[src/rtl/load_store_unit_if.sv]
// Core-side and data-memory-side signals of the load/store unit.
// The master modport is the LSU's view and the slave modport is the core/memory view.
interface load_store_unit_if;
  // Core side
  logic        req;
  logic        we;
  logic [2:0]  funct3;
  logic [31:0] addr;
  logic [31:0] wdata;
  logic [31:0] rdata;
  logic        busy;
  logic        done;
  logic        err;
  logic [1:0]  err_code;

  // Data memory bus
  logic        dmem_req;
  logic        dmem_we;
  logic [31:0] dmem_addr;
  logic [3:0]  dmem_be;
  logic [31:0] dmem_wdata;
  logic        dmem_gnt;
  logic        dmem_rvalid;
  logic [31:0] dmem_rdata;

  modport master (
    input  req, we, funct3, addr, wdata,
    input  dmem_gnt, dmem_rvalid, dmem_rdata,
    output rdata, busy, done, err, err_code,
    output dmem_req, dmem_we, dmem_addr, dmem_be, dmem_wdata
  );

  modport slave (
    output req, we, funct3, addr, wdata,
    output dmem_gnt, dmem_rvalid, dmem_rdata,
    input  rdata, busy, done, err, err_code,
    input  dmem_req, dmem_we, dmem_addr, dmem_be, dmem_wdata
  );
endinterface

[src/rtl/load_store_unit.sv]
// Load/store unit: turns one core load/store into a single data-memory bus
// transaction with byte lanes, load extension, alignment checks and a read timeout.
module load_store_unit #(
  parameter int unsigned TIMEOUT = 64
) (
  input logic               clk,
  input logic               rst_n,
  load_store_unit_if.master bus
);

  typedef enum logic [1:0] {
    S_IDLE = 2'b00,
    S_REQ  = 2'b01,
    S_WAIT = 2'b10,
    S_DONE = 2'b11
  } state_t;

  typedef enum logic [1:0] {
    ERR_NONE     = 2'b00,
    ERR_MISALIGN = 2'b01,
    ERR_ILLEGAL  = 2'b10,
    ERR_TIMEOUT  = 2'b11
  } err_t;

  localparam logic [2:0] F3_B  = 3'b000;
  localparam logic [2:0] F3_H  = 3'b001;
  localparam logic [2:0] F3_W  = 3'b010;
  localparam logic [2:0] F3_BU = 3'b100;
  localparam logic [2:0] F3_HU = 3'b101;

  localparam int unsigned      CNT_W    = (TIMEOUT > 1) ? $clog2(TIMEOUT) : 1;
  localparam logic [CNT_W-1:0] CNT_LAST = CNT_W'(TIMEOUT - 1);

  state_t           state;
  logic             we_q;
  logic [2:0]       funct3_q;
  logic [1:0]       lane_q;
  logic [CNT_W-1:0] wait_cnt;

  logic             req_legal;
  logic             req_aligned;
  logic [3:0]       req_be;
  logic [31:0]      req_wdata;

  // Decode of the incoming request, only consumed in IDLE.
  always_comb begin
    // NOTE: every signal written here gets a default first, so no latch is inferred.
    req_legal   = 1'b0;
    req_aligned = 1'b1;
    req_be      = 4'b0000;
    req_wdata   = bus.wdata;
    case (bus.funct3)
      F3_B, F3_BU: begin
        // Unsigned variants exist only for loads.
        req_legal = (bus.funct3 == F3_B) || !bus.we;
        req_be    = 4'b0001 << bus.addr[1:0];
        req_wdata = {4{bus.wdata[7:0]}};
      end
      F3_H, F3_HU: begin
        req_legal   = (bus.funct3 == F3_H) || !bus.we;
        req_aligned = !bus.addr[0];
        req_be      = bus.addr[1] ? 4'b1100 : 4'b0011;
        req_wdata   = {2{bus.wdata[15:0]}};
      end
      F3_W: begin
        req_legal   = 1'b1;
        req_aligned = (bus.addr[1:0] == 2'b00);
        req_be      = 4'b1111;
      end
      default: ;
    endcase
  end

  function automatic logic [31:0] load_extend(input logic [2:0]  f3,
                                              input logic [1:0]  lane,
                                              input logic [31:0] word);
    logic [31:0] shifted;
    shifted = word >> {lane, 3'b000};
    case (f3)
      F3_B:    load_extend = {{24{shifted[7]}}, shifted[7:0]};
      F3_BU:   load_extend = {24'h0, shifted[7:0]};
      F3_H:    load_extend = {{16{shifted[15]}}, shifted[15:0]};
      F3_HU:   load_extend = {16'h0, shifted[15:0]};
      default: load_extend = word;
    endcase
  endfunction

  assign bus.busy = ((state == S_IDLE) && bus.req) || (state == S_REQ) || (state == S_WAIT);

  // NOTE: sequential state uses non-blocking assignments so every register sees pre-edge values.
  always_ff @(posedge clk or negedge rst_n) begin
    if (!rst_n) begin
      // NOTE: bus outputs sit in the async reset, so dmem_req drops the moment rst_n falls.
      state          <= S_IDLE;
      we_q           <= 1'b0;
      funct3_q       <= 3'b000;
      lane_q         <= 2'b00;
      wait_cnt       <= '0;
      bus.rdata      <= 32'h0;
      bus.done       <= 1'b0;
      bus.err        <= 1'b0;
      bus.err_code   <= ERR_NONE;
      bus.dmem_req   <= 1'b0;
      bus.dmem_we    <= 1'b0;
      bus.dmem_addr  <= 32'h0;
      bus.dmem_be    <= 4'b0000;
      bus.dmem_wdata <= 32'h0;
    end else begin
      case (state)
        S_IDLE: begin
          if (bus.req) begin
            we_q     <= bus.we;
            funct3_q <= bus.funct3;
            lane_q   <= bus.addr[1:0];
            if (!req_legal) begin
              state        <= S_DONE;
              bus.done     <= 1'b1;
              bus.err      <= 1'b1;
              bus.err_code <= ERR_ILLEGAL;
              bus.rdata    <= 32'h0;
            end else if (!req_aligned) begin
              state        <= S_DONE;
              bus.done     <= 1'b1;
              bus.err      <= 1'b1;
              bus.err_code <= ERR_MISALIGN;
              bus.rdata    <= 32'h0;
            end else begin
              state          <= S_REQ;
              bus.dmem_req   <= 1'b1;
              bus.dmem_we    <= bus.we;
              bus.dmem_addr  <= {bus.addr[31:2], 2'b00};
              bus.dmem_be    <= req_be;
              bus.dmem_wdata <= req_wdata;
            end
          end
        end

        S_REQ: begin
          if (bus.dmem_gnt) begin
            bus.dmem_req <= 1'b0;
            bus.dmem_we  <= 1'b0;
            bus.dmem_be  <= 4'b0000;
            if (we_q) begin
              state     <= S_DONE;
              bus.done  <= 1'b1;
              bus.rdata <= 32'h0;
            end else begin
              state    <= S_WAIT;
              wait_cnt <= '0;
            end
          end
        end

        S_WAIT: begin
          // Read data wins over a timeout landing in the same cycle.
          if (bus.dmem_rvalid) begin
            state     <= S_DONE;
            bus.done  <= 1'b1;
            bus.rdata <= load_extend(funct3_q, lane_q, bus.dmem_rdata);
          end else if (wait_cnt == CNT_LAST) begin
            state        <= S_DONE;
            bus.done     <= 1'b1;
            bus.err      <= 1'b1;
            bus.err_code <= ERR_TIMEOUT;
            bus.rdata    <= 32'h0;
          end else begin
            wait_cnt <= wait_cnt + 1'b1;
          end
        end

        S_DONE: begin
          state        <= S_IDLE;
          bus.done     <= 1'b0;
          bus.err      <= 1'b0;
          bus.err_code <= ERR_NONE;
        end

        default: state <= S_IDLE;
      endcase
    end
  end

endmodule

[src/flat_wrapper.sv]
// flat-port wrapper written by rule: the top's interface ports become plain ports
module load_store_unit_flat 
#(
  parameter int unsigned TIMEOUT = 64
)
  (clk, rst_n, bus_req, bus_we, bus_funct3, bus_addr, bus_wdata, bus_dmem_gnt, bus_dmem_rvalid, bus_dmem_rdata, bus_rdata, bus_busy, bus_done, bus_err, bus_err_code, bus_dmem_req, bus_dmem_we, bus_dmem_addr, bus_dmem_be, bus_dmem_wdata);
  load_store_unit_if bus_i ();
  input logic clk;
  input logic rst_n;
  input wire logic [$bits(bus_i.req)-1:0] bus_req;
  input wire logic [$bits(bus_i.we)-1:0] bus_we;
  input wire logic [$bits(bus_i.funct3)-1:0] bus_funct3;
  input wire logic [$bits(bus_i.addr)-1:0] bus_addr;
  input wire logic [$bits(bus_i.wdata)-1:0] bus_wdata;
  input wire logic [$bits(bus_i.dmem_gnt)-1:0] bus_dmem_gnt;
  input wire logic [$bits(bus_i.dmem_rvalid)-1:0] bus_dmem_rvalid;
  input wire logic [$bits(bus_i.dmem_rdata)-1:0] bus_dmem_rdata;
  output wire logic [$bits(bus_i.rdata)-1:0] bus_rdata;
  output wire logic [$bits(bus_i.busy)-1:0] bus_busy;
  output wire logic [$bits(bus_i.done)-1:0] bus_done;
  output wire logic [$bits(bus_i.err)-1:0] bus_err;
  output wire logic [$bits(bus_i.err_code)-1:0] bus_err_code;
  output wire logic [$bits(bus_i.dmem_req)-1:0] bus_dmem_req;
  output wire logic [$bits(bus_i.dmem_we)-1:0] bus_dmem_we;
  output wire logic [$bits(bus_i.dmem_addr)-1:0] bus_dmem_addr;
  output wire logic [$bits(bus_i.dmem_be)-1:0] bus_dmem_be;
  output wire logic [$bits(bus_i.dmem_wdata)-1:0] bus_dmem_wdata;
  assign bus_i.req = bus_req;
  assign bus_i.we = bus_we;
  assign bus_i.funct3 = bus_funct3;
  assign bus_i.addr = bus_addr;
  assign bus_i.wdata = bus_wdata;
  assign bus_i.dmem_gnt = bus_dmem_gnt;
  assign bus_i.dmem_rvalid = bus_dmem_rvalid;
  assign bus_i.dmem_rdata = bus_dmem_rdata;
  assign bus_rdata = bus_i.rdata;
  assign bus_busy = bus_i.busy;
  assign bus_done = bus_i.done;
  assign bus_err = bus_i.err;
  assign bus_err_code = bus_i.err_code;
  assign bus_dmem_req = bus_i.dmem_req;
  assign bus_dmem_we = bus_i.dmem_we;
  assign bus_dmem_addr = bus_i.dmem_addr;
  assign bus_dmem_be = bus_i.dmem_be;
  assign bus_dmem_wdata = bus_i.dmem_wdata;
  load_store_unit #(.TIMEOUT(TIMEOUT)) u_core (.clk(clk), .rst_n(rst_n), .bus(bus_i));
endmodule
[config.mk]
export PLATFORM = ihp-sg13g2
export DESIGN_NAME = load_store_unit_flat
export DESIGN_NICKNAME = d
export VERILOG_FILES = /design/src/rtl/load_store_unit_if.sv /design/src/rtl/load_store_unit.sv /design/src/flat_wrapper.sv
export SDC_FILE = /design/constraint.sdc
export NUM_CORES = 1
export LEC_CHECK = 0
export ABC_CLOCK_PERIOD_IN_PS = 1950
export BUFFER_PORTS_ARGS = -buffer_cell sg13g2_buf_2
export CORE_MARGIN = 20
export CORE_UTILIZATION = 40
export CTS_CLUSTER_DIAMETER = 40
export DETAILED_ROUTE_END_ITERATION = 10
export PLACE_DENSITY = 0.66
export SYNTH_ARGS = -nofsm -noshare
export SYNTH_HDL_FRONTEND = slang
export SYNTH_SLANG_ARGS = --single-unit
[constraint.sdc]
create_clock -name clk -period 1.95 [get_ports clk]
set_input_delay 0.0975 -clock clk [delete_from_list [all_inputs] [get_ports clk]]
set_output_delay 0.0975 -clock clk [all_outputs]
set_load 0.01 [all_outputs]
== Yosys cells after proc, flatten, opt, wreduce, memory -nomap -nowiden ==
Index checks and enable logic that the tools add are counted.
Operators by class
  add/subtract/negate cells: 1
  eq/ne operators: 22
  shifts and indexed selects: 2
  muxes and demuxes: 56
  reduce and logical (&&, ||, !) cells: 25
Operators with widths (number)
  $mux W32: 7
  $pmux W32 S4: 1
  $pmux W32 S3: 1
  $pmux W32 S2: 1
  $shr A32 B5 Y16: 1
  $mux W6: 4
  $mux W2: 10
  $mux W4: 5
  $reduce_and A5 Y1: 4
  $mux W1: 16
  $eq A3 B3 Y1 const B: 4
  $ne A2 B2 Y1 const B: 6
  $pmux W4 S3: 1
  $pmux W6 S2: 1
  $pmux W2 S4: 1
  $pmux W4 S2: 1
  $add A6 B1 Y6 const B: 1
  $eq A3 B1 Y1 const B: 2
  $eq A6 B6 Y1 const B: 1
  $logic_not A3 Y1: 2
  $ne A2 B1 Y1 const B: 3
  $ne A3 B3 Y1 const B: 2
  $pmux W1 S2: 3
  $pmux W1 S3: 2
  other kinds (17): 26
Storage, ports and cells
  register bits: 118
  bits of input ports: 105
  output and inout bits: 107
  word-level logic and storage cells: 120

== Depth between registers and ports, before layout ==
Gate-level depths: netlist of run 1.
  depth in word-level cells: 7
  depth in mapped cells: 9
  gate-level depth less buffers: 5

== Worst setup path before layout of run 1 ==
Ideal clock, no wire load.
  path kind: register to register
  from: register u_core.wait_cnt[0]
  to: register, netlist name u_core.bus.rdata[10]
  setup time: 125 ps
  data arrival time: 1050 ps
  data required time: 1825 ps
  setup slack: 775 ps
  stages on the path, launching flop included: 10
  path buffers: 4
  period minus slack after synthesis: 1175 ps
  cell sequence: dfrbpq_1 > buf_8 > nand3_1 > or2_1 > buf_4 > a221oi_1 > buf_4 > buf_16 > nand2b_1 > nand3_1
On the way
  word-level cells in the longest chain between the ends: 3
Ends and longest elaborated chain
  start: declaration: line load_store_unit.sv:38  | logic [CNT_W-1:0] wait_cnt;
  start signal: assignment: line load_store_unit.sv:167  | wait_cnt <= wait_cnt + 1'b1;
  $eq A6 B6 Y1: line load_store_unit.sv:160  | end else if (wait_cnt == CNT_LAST) begin
  $ne A3 B3 Y1 (no source line)
  $reduce_and A6 Y1 (no source line)
Every way passes these cells.
A chain may end at the register's enable or synchronous reset.

== Worst setup path in the final report of run 1 ==
  from: register u_core.state[0]
  to: register, netlist name u_core.bus.dmem_addr[14]
On the way
  word-level cells in the longest chain between the ends: 2
Ends and longest elaborated chain
  start: declaration: line load_store_unit.sv:34  | state_t state;
  start signal: assignment: line load_store_unit.sv:94  | state <= S_IDLE;
  start signal: assignment: line load_store_unit.sv:116  | state <= S_DONE;
  start signal: assignment: line load_store_unit.sv:122  | state <= S_DONE;
  $logic_not A2 Y1: line load_store_unit.sv:109  | case (state)
  $reduce_and A4 Y1 (no source line)
Every way passes these cells.

==> results of run 1 <==
-- routing by layer --
metal   part of all wire [%]  global-route usage [%]
Metal5                     0                       0
Metal4                   4.1                   0.402
Metal3                    43                    14.1
Metal2                    53                    24.2
-- cell type report --
| cell class | instances | area share, % |
|---|---|---|
| timing repair buffer | 358 | 24.4 |
| clock inverter | 10 | 0.351 |
| tie | 2 | 0.0935 |
| inverter | 30 | 1.05 |
| multi-input combinational | 382 | 27.2 |
| sequential | 118 | 37.3 |
| clock buffer | 49 | 9.69 |
-- worst register-to-register path: stages, from the launching register on --
cell	delay (ns)
dfrbpq_1	0.22
buf_1	0.15
nor2_1	0.13
nand2_1	0.17
nor2_2	0.22
buf_1	0.15
buf_1	0.22
mux2_1	0.21
-- registers in the layout, indices dropped and copies added (netlist names) --
signal / flops
u_core.lane_q: 2
u_core.bus.dmem_wdata: 32
u_core.bus.dmem_req: 1
u_core.bus.done: 1
u_core.funct3_q: 3
u_core.bus.dmem_be: 4
u_core.bus.dmem_we: 1
u_core.bus.err_code: 2
u_core.bus.dmem_addr: 30
u_core.we_q: 1
u_core.bus.err: 1
u_core.bus.rdata: 32
u_core.state: 2
u_core.wait_cnt: 6
-- worst max path at each step --
stage,from,to,slack [ns],depth (start not counted)
floorplan,u_core.wait_cnt[0],u_core.bus.rdata[10],0.78,9
global placement,u_core.state[1],u_core.bus.rdata[21],0.49,8
detailed placement,u_core.state[1],u_core.bus.rdata[22],0.40,8
CTS,u_core.state[1],u_core.bus.rdata[23],0.39,8
global route,u_core.state[1],u_core.bus.rdata[23],0.24,8
finish,u_core.state[0],u_core.bus.dmem_addr[14],0.37,7
-- per-stage QoR --
| stage | utilization [%] | cells | area [um^2] | setup WS [ns] | hold slack, ns |
|---|---|---|---|---|---|
| after floorplan | - | 573 | 10700 | 0.775 | 0.178 |
| after global placement | 48.3 | 801 | 12500 | 0.492 | 0.274 |
| after detailed placement | 48.3 | 801 | 12500 | 0.402 | 0.280 |
| after CTS | 59.9 | 949 | 15500 | 0.392 | 0.00152 |
| after global routing | 59.9 | 949 | 15500 | 0.242 | 0.0260 |
| final | 59.9 | 949 | 15500 | 0.368 | 0.0134 |
-- power by group through the flow --
stage / Sequential, mW / Combinational [mW] / Clock (mW)
5_1_grt: 5.26 / 3.23 / 3.56
2_1_floorplan: 5.21 / 1.70 / 0
4_1_cts: 5.18 / 2.92 / 3.42
3_3_place_gp: 5.16 / 2.75 / 0
6_report: 5.18 / 2.94 / 3.40
3_5_place_dp: 5.19 / 2.79 / 0
-- cells by family (layout without fill, tap and decap cells) --
group / count (synthesis) / after routing / synth area share [%]
simple gates: 158 / 158 / 13.0
compound gates: 150 / 150 / 13.3
flops: 118 / 118 / 53.8
mux: 74 / 74 / 12.9
buf+inv: 71 / 447 / 6.83
other cells: 1 / 2 / 0.0676
-- cell usage in the layout (no fill, tap or decap) --
master	instances
nor2b_2	1
nor4_2	1
dfrbpq_1	118
nor2_1	20
a221oi_1	10
a21oi_1	64
nor3_1	5
nor2b_1	12
nand2b_2	1
nor3_2	2
mux4_1	2
nor2_2	1
or2_2	1
nand2b_1	40
nand2_2	1
and2_1	5
buf_2	210
dlygate4sd3_1	89
or3_2	1
a21o_1	2
buf_1	59
nand3_1	9
buf_16	16
or2_1	11
nand2_1	39
o21ai_1	69
or3_1	2
a22oi_1	5
buf_8	33
inv_1	40
nand4_1	1
nand3b_1	5
tielo	2
mux2_1	72
-- timing repair --
| item | CTS | global route |
|---|---|---|
| gates resized for setup | 0 | 0 |
| endpoints found under the hold margin | 90 | 0 |
| hold buffers | 89 | 0 |
==> metrics.txt, run 1 <==
Reg2Reg Setup Slack=0.37 ns; final wirelength=29.4 mm; Final Power=11.5 mW; Post-Syn Area=10700 um^2; Cells after Synth=572; drt first-iter violations=255; max_slew headroom=85.6%; Most common cell on crit path=buf_1; YS warnings=1; largest net degree at the start of global routing=17; sequential area share after synthesis=53.8%; FF-to-FF Start=u_core.state[0]; initial antenna violation count=0; vias per cell=5.89; DRT Pass-1 Iters=6; CP max stage delay=0.22 ns; top_reg_cell synth=dfrbpq_1; CP Max Fanout=8; Worst-path clk slew=0.02 ns; list of most frequent post-synthesis cells=dfrbpq_1, mux2_1, o21ai_1; worst vdd ir=9690 uV; IO Count=212; Pins Over Slew Limit=0; Worst Tran Pin Value=0.360 ns; RSZ-0062 raised after global routing=no; vias in the first global route=5900; num rows=42; Clock power frac=29.5%; tap cells=0; detailed placement HPWL=21.2 mm; Crit path max-delay family=buffers and inverters; endpoints failing hold=0; Sw Ratio=24.8%; CTS tree=done; number of synthesized register bits=118; Reg2Reg Capture Point=u_core.bus.dmem_addr[14]; die area=41500 um^2; count leader, synth=dfrbpq_1; CP cell instances=buf_1, nor2_1, nand2_1, nor2_2, buf_1, buf_1, mux2_1; Reg2Reg Depth=7; Crit Path Class=reg -> reg; H-tree levels=5; Metal4 routed WL=1.20 mm; WP buf/inv=3; final global-route overflow total=0; total internal power=8.66 mW; area grow syn2layout=44.5%; clock root cell=buf_8; antenna cells=0; sw power=2.86 mW; Hold Path Depth=4; Initial Util=41.4%; library cells used by synthesis=34; Hold Crit Endpoint=u_core.wait_cnt[3]; failing checks=fanout limit; hold_sp=bus_dmem_rvalid; total CTS buffers=49; Worst EP required=2.19 ns; leading area contributor after synthesis=dfrbpq_1; final net count=1046; result of the run=finished with violations; Multi-input gate area=4210 um^2; Reg area=5780 um^2; Hold WC Path Type=in -> reg; Startpoint Class=flop; Port Buffers=209; power density cells=743 nW/um^2; Vias=5594; Leak=801 nW; die height=204 um; combinational power share=25.5%; # setup viols final=0; max-fanout violation count=1; global-route wire length before repair=44.0 mm; DR DRC count=0; routed length on Metal2=15.5 mm; max-cap violation count=0; DIE WIDTH=204 um; CTS Buffer Depth=3; Final Skew=0.00465 ns; Routed Antenna Nets=0; Metal3 wire length=12.7 mm; GPL Wtd Cong=0.607; worst-skew pair later-pin latency=0.37 ns; Synth top area share=53.8%; Min Clock Period, post-route=1.58 ns; dominant cells by area after synthesis=dfrbpq_1, mux2_1, o21ai_1; CP arrival=1.83 ns; fill cell count=1261; period utilisation layout=81.1%; syn_area_per_cell=18.8 um^2; core box area=25900 um^2; share of post-route cells with drive strength above 1=28.2%; fmax=632 MHz; clk sink count=118; setup bufs post-CTS=0; Worst Setup End Kind=flop; Slowest-stage cell, CP=dfrbpq_1; TNS Setup=0 ns; WL per Instance=31.0 um; GRT Total Usage=9.37%; Reg power frac=45.0%
(Power assumes the default switching activity.)
==> run 2, diff against run 1 <==
ABC_CLOCK_PERIOD_IN_PS = 1400   (was 1950)
PLACE_DENSITY = 0.68   (was 0.66)
clock period = 1.4 ns   (was 1.95 ns; I/O delays follow)
==> run 2 against run 1 <==
  * The run still ends with fanout limit unresolved
  * Utilization up 1.5 points
  * Clock power up 39%
  * Non-clock buffer count grew 27
  * Die area did not move
  * First-iteration DRC count increased by 87%
  * Via count increased by 4.1%
  * Worst setup slack worse by 0.28 ns
  * Power increased by 41%
  * Clock-buffer cell count unchanged
  * Sequential share of layout area down 0.88 points
  * Critical path depth unchanged
  * Largest power group unchanged
==> metrics.txt, run 2 (synthesis results as in run 1) <==
DRT Pass-1 Iters=4 (-2); PnR worst setup slack=0.0864 ns (-0.282 ns); total internal power=12.2 mW (+41%); IO Count=212 (unchanged); worst-skew pair later-pin latency=0.37 ns (about the same); failing checks=fanout limit; Hold WC Path Type=in -> reg; Hold Path Depth=3 (-1); global-route wire length before repair=45.1 mm (+2.3%); GPL Wtd Cong=0.610 (+0.46%); die height=204 um (unchanged); tap cells=0 (unchanged); Pins Over Slew Limit=0 (unchanged); final wirelength=30.3 mm (+3.0%); total CTS buffers=49 (unchanged); sw power=4.04 mW (+41%); CTS tree=done; Startpoint Class=primary input; pre-CTS WS=0.0134 ns (-0.389 ns); CP arrival=1.55 ns (-0.28 ns); Levels on crit path=7 (unchanged); detailed placement HPWL=21.6 mm (+1.7%); worst vdd ir=13500 uV (+40%); Metal3 wire length=12.8 mm (+0.88%); Final Skew=0.00393 ns (-0.000720 ns); H-tree levels=5 (unchanged); Initial Util=41.4% (unchanged); Min Clock Period, post-route=1.31 ns; Metal4 routed WL=1.61 mm (+35%); max_slew headroom=84.8% (-0.88 points); largest net degree at the start of global routing=17 (unchanged); WP buf/inv=3 (unchanged); Placed Area=12700 um^2 (+1.4%); result of the run=finished with violations; max-fanout violation count=1 (unchanged); vias in the first global route=5982 (+1.4%); die area=41500 um^2 (unchanged); WL per Instance=31.0 um (+0.11%); antenna cells=0 (unchanged); Routed Antenna Nets=0 (unchanged); fmax=761 MHz; final global-route overflow total=0 (unchanged); top flop regs=u_core.bus.dmem_wdata (32), u_core.bus.rdata (32), u_core.bus.dmem_addr (30); DIE WIDTH=204 um (unchanged); combinational power share=26.6% (+1.1 points); final net count=1073 (+2.6%); Slowest-stage cell, CP=dlygate4sd3_1; Worst EP required=1.64 ns (-0.55 ns); CP cell instances=dlygate4sd3_1, buf_2, a221oi_1, nor2_1, or2_1, buf_1, mux2_1; Worst-path clk slew=0.02 ns (about the same); commonest non-fill, non-tap cell in the layout=buf_2; CTS Buffer Depth=3 (unchanged); # setup viols final=0 (unchanged); max-cap violation count=0 (unchanged); num rows=42 (unchanged); CP max stage delay=0.37 ns (+0.15 ns); Crit Path Class=in -> reg; DR DRC count=0 (unchanged); CP Max Fanout=8 (unchanged); commonest non-fill, non-tap cells in the layout=buf_2, dfrbpq_1, dlygate4sd3_1; area grow syn2layout=48.1%; vias per cell=5.97 (+1.2%); Reg2Reg Depth=7 (unchanged); clock root cell=buf_8; initial antenna violation count=0 (unchanged); power density cells=1020 nW/um^2 (+38%); endpoints failing hold=0 (unchanged); Worst Tran Pin Value=0.382 ns (+0.0221 ns); core box area=25900 um^2 (unchanged); Leak=788 nW (-1.6%); share of post-route cells with drive strength above 1=29.5% (+1.3 points); Final Power=16.2 mW (+41%); Clock power frac=29.0% (-0.5 points); period utilisation layout=93.8%; final instance area=15900 um^2 (+2.5%); Reg power frac=44.4% (-0.6 points); Sw Ratio=24.9% (+0.043 points); clk sink count=118 (unchanged); Worst Setup End Kind=flop; Port Buffers=209 (unchanged); GRT Total Usage=9.57% (+0.20 points); drt first-iter violations=478 (+87%); Crit path max-delay family=buffers and inverters; routed length on Metal2=15.8 mm (+1.8%); Vias=5825 (+4.1%)
## run 2: changes by cell type in the layout (fill, tap and decap cells not counted)
cell           change
nor2_1             -1
nor2_2             +1
dfrbpq_2           +1
dfrbpq_1           -1
buf_2             +11
buf_1              +1
buf_4              +3
dlygate4sd3_1      +8
buf_8              +4
## run 2: timing repair
action | 4_1_cts | 5_1_grt
setup buffers | 0 | 9
endpoints found under the setup margin | 0 | 35
hold endpoints to repair | 97 | 0
hold buffers | 97 | 0
gates resized for setup | 0 | 8
## run 2: final timing paths
kind / startpoint / to / slack (ns)
max in group asynchronous: rst_n / u_core.bus.rdata[31] / 0.90
max reg2reg: u_core.wait_cnt[1] / u_core.bus.rdata[13] / 0.10
min reg2reg: u_core.bus.dmem_wdata[29] / u_core.bus.dmem_wdata[29] / 0.28
max: bus_addr[0] / u_core.bus.dmem_wdata[4] / 0.09
min: bus_wdata[10] / u_core.bus.dmem_wdata[10] / 0.02
min in group asynchronous: rst_n / u_core.bus.dmem_addr[24] / 0.06
## run 2: per-stage QoR
| step | cells | utilization, % | TNS (ns) | hold slack [ns] |
|---|---|---|---|---|
| 2_1_floorplan | 573 | - | 0 | 0.151 |
| 3_3_place_gp | 812 | 48.9 | 0 | 0.245 |
| 3_5_place_dp | 812 | 48.9 | 0 | 0.255 |
| 4_1_cts | 968 | 61.1 | 0 | 0.00305 |
| 5_1_grt | 976 | 61.4 | -0.0164 | 0.00776 |
| 6_report | 976 | 61.4 | 0 | 0.0231 |
## run 2: power by group through the flow
stage / registers, mW / logic, mW / clock network [mW]
2_1_floorplan: 7.25 / 2.36 / 0
3_3_place_gp: 7.17 / 3.94 / 0
3_5_place_dp: 7.21 / 4.05 / 0
4_1_cts: 7.20 / 4.23 / 4.76
5_1_grt: 7.32 / 4.69 / 4.94
6_report: 7.21 / 4.32 / 4.71
## run 2: cell type report
class / instances / area, um^2
fill: 1226 / 10000
multi-input combinational: 382 / 4220
tie: 2 / 14.5
clock buffer: 49 / 1500
timing repair buffer: 385 / 4160
sequential: 118 / 5780
clock inverter: 10 / 54.4
inverter: 30 / 163
## run 2: worst min-delay path, cell delays in order
cell    delay, ns
buf_2        0.06
mux2_1       0.10
mux2_1       0.10
## run 2: per-layer routing
layer | global-route usage [%] | up-vias | share of wire [%]
Metal3 | 14.2 | 219 | 42
Metal5 | 0.0250 | - | 0.21
Metal4 | 0.688 | 6 | 5.3
Metal1 | - | 2883 | -
Metal2 | 24.6 | 2717 | 52
==> run 3, diff against run 2 <==
MAX_ROUTING_LAYER = Metal4   (was unset)
==> run 3 against run 2 <==
  * The flow still finishes with violations (fanout limit)
  * Cell count did not move
  * Critical path depth did not move
  * Combinational power barely moved
  * Via count fell by 0.14%
  * Critical endpoint unchanged
==> metrics.txt, run 3 (synthesis results as in run 1) <==
result of the run=finished with violations; failing checks=fanout limit; final global-route overflow total=0 (unchanged); CP cell instances=dlygate4sd3_1, buf_2, a221oi_1, nor2_1, or2_1, buf_1, mux2_1; GPL Wtd Cong=0.767 (+26%); global-route wire length before repair=45.2 mm (+0.42%); Final Skew=0.00396 ns (+0.0000301 ns); Startpoint Class=primary input; commonest non-fill, non-tap cell in the layout=buf_2; power density cells=1020 nW/um^2 (+0.12%); non-filler cells, final=976 (unchanged); Routed Antenna Nets=0 (unchanged); max-fanout violation count=1 (unchanged); largest net degree at the start of global routing=17 (unchanged); Min Clock Period, post-route=1.32 ns (+0.00375 ns); vias in the first global route=6032 (+0.84%); share of post-route cells with drive strength above 1=29.5% (unchanged); num rows=42 (unchanged); Port Buffers=209 (unchanged); detailed placement HPWL=21.6 mm (unchanged); Initial Util=41.4% (unchanged); DR DRC count=0 (unchanged); WL per Instance=31.0 um (about the same); Leak=788 nW (unchanged); Metal3 wire length=12.9 mm (+0.44%); Reg2Reg Capture Point=u_core.bus.rdata[13]; Slowest-stage cell, CP=dlygate4sd3_1; die height=204 um (unchanged); max_slew headroom=85.1% (+0.38 points); GRT Total Usage=13.3% (+3.7 points); # setup viols final=0 (unchanged); FF-to-FF Start=u_core.wait_cnt[0]; final wirelength=30.2 mm (about the same); Hold WC Path Type=in -> reg; CTS tree=done; CTS Buffer Depth=3 (unchanged); routed length on Metal2=15.9 mm (+0.71%); worst-skew pair later-pin latency=0.37 ns (about the same); fmax=759 MHz (-0.28%); Worst EP required=1.64 ns (about the same); commonest non-fill, non-tap cells in the layout=buf_2, dfrbpq_1, dlygate4sd3_1; DRT Pass-1 Iters=5 (+1); initial antenna violation count=0 (unchanged); IO Count=212 (unchanged); Reg2Reg Depth=7 (unchanged); Pins Over Slew Limit=0 (unchanged); crit path to=u_core.bus.dmem_wdata[4]; total CTS buffers=49 (unchanged); Vias=5817 (-0.14%); H-tree levels=5 (unchanged); hold_sp=bus_wdata[11]; Worst Tran Pin Value=0.373 ns (-0.00943 ns); Metal4 routed WL=1.50 mm (-6.9%); clock root cell=buf_8; Reg2Reg Setup Slack=0.10 ns (about the same); period utilisation layout=94.1% (+0.27 points); Critical Path Start=bus_addr[0]; core box area=25900 um^2 (unchanged); clk sink count=118 (unchanged); Worst-path clk slew=0.02 ns (about the same); vias per cell=5.96 (-0.14%); final net count=1073 (unchanged); drt first-iter violations=434 (-9.2%); CP Max Fanout=8 (unchanged); Placed Cells incl. Taps=812 (unchanged); Worst Setup End Kind=flop; top flop regs=u_core.bus.dmem_wdata (32), u_core.bus.rdata (32), u_core.bus.dmem_addr (30); final instance area=15900 um^2 (unchanged); DIE WIDTH=204 um (unchanged); Crit Path Class=in -> reg; worst vdd ir=13500 uV (about the same); tap cells=0 (unchanged); max-cap violation count=0 (unchanged); Final Power=16.3 mW (+0.12%); antenna cells=0 (unchanged); PnR worst setup slack=0.0827 ns (-0.00375 ns); area grow syn2layout=48.1% (unchanged); pre-CTS WS=0.0134 ns (unchanged); CP max stage delay=0.38 ns (about the same); CP arrival=1.56 ns (about the same); endpoints failing hold=0 (unchanged); die area=41500 um^2 (unchanged); Placed Area=12700 um^2 (unchanged)
## run 3: cell counts in the layout (fill, tap and decap cells not counted)
Identical to the previous run, type by type.
## run 3: how the worst min path moves through the flow
stage,cells after the start,endpoint,slack (ns)
detailed placement,2,u_core.state[0],0.25
global placement,2,u_core.state[0],0.25
floorplan,1,u_core.state[0],0.15
CTS,3,u_core.bus.dmem_wdata[11],0.003
global route,3,u_core.bus.dmem_wdata[14],0.007
finish,3,u_core.bus.dmem_wdata[11],0.02
## run 3: critical path, delay by kind of cell
| kind | cells | cell delay, ns |
|---|---|---|
| AOI/OAI and AO/OA | 1 | 0.24 |
| and+or+nand+nor | 2 | 0.37 |
| buffers and inverters | 3 | 0.69 |
| muxes | 1 | 0.18 |
## run 3: power by group
part | total, mW | switching, mW | internal (mW)
Combinational | 4.34 | 2.12 | 2.22
Sequential | 7.21 | 0.625 | 6.58
Clock | 4.72 | 1.32 | 3.40
Total | 16.3 | 4.06 | 12.2
## run 3: metal layers
metal   global-route usage, %  up-vias  share of wire, %
Metal3                   14.2      197                43
Metal2                   24.7     2744                52
Metal4                  0.635        0               5.0
Metal1                      -     2876                 -
Metal5                      -        -                 0
## run 3: cell type report
cell class / count / area, um^2
Fill cell: 1226 / 10000
Tie cell: 2 / 14.5
Multi-Input combinational cell: 382 / 4220
Inverter: 30 / 163
Clock inverter: 10 / 54.4
Timing Repair Buffer: 385 / 4160
Clock buffer: 49 / 1500
Sequential cell: 118 / 5780
## run 3: per-stage QoR
stage / hold WS (ns) / TNS (ns) / util, %
2_1_floorplan: 0.151 / 0 / -
3_3_place_gp: 0.245 / 0 / 48.9
3_5_place_dp: 0.255 / 0 / 48.9
4_1_cts: 0.00305 / 0 / 61.1
5_1_grt: 0.00653 / -0.0157 / 61.4
6_report: 0.0225 / 0 / 61.4
## run 3: what timing repair did
action,in CTS,in global routing
hold buffers,97,0
gates resized for setup,0,8
setup buffers,0,9
setup endpoints to repair,0,34
endpoints found under the hold margin,97,0
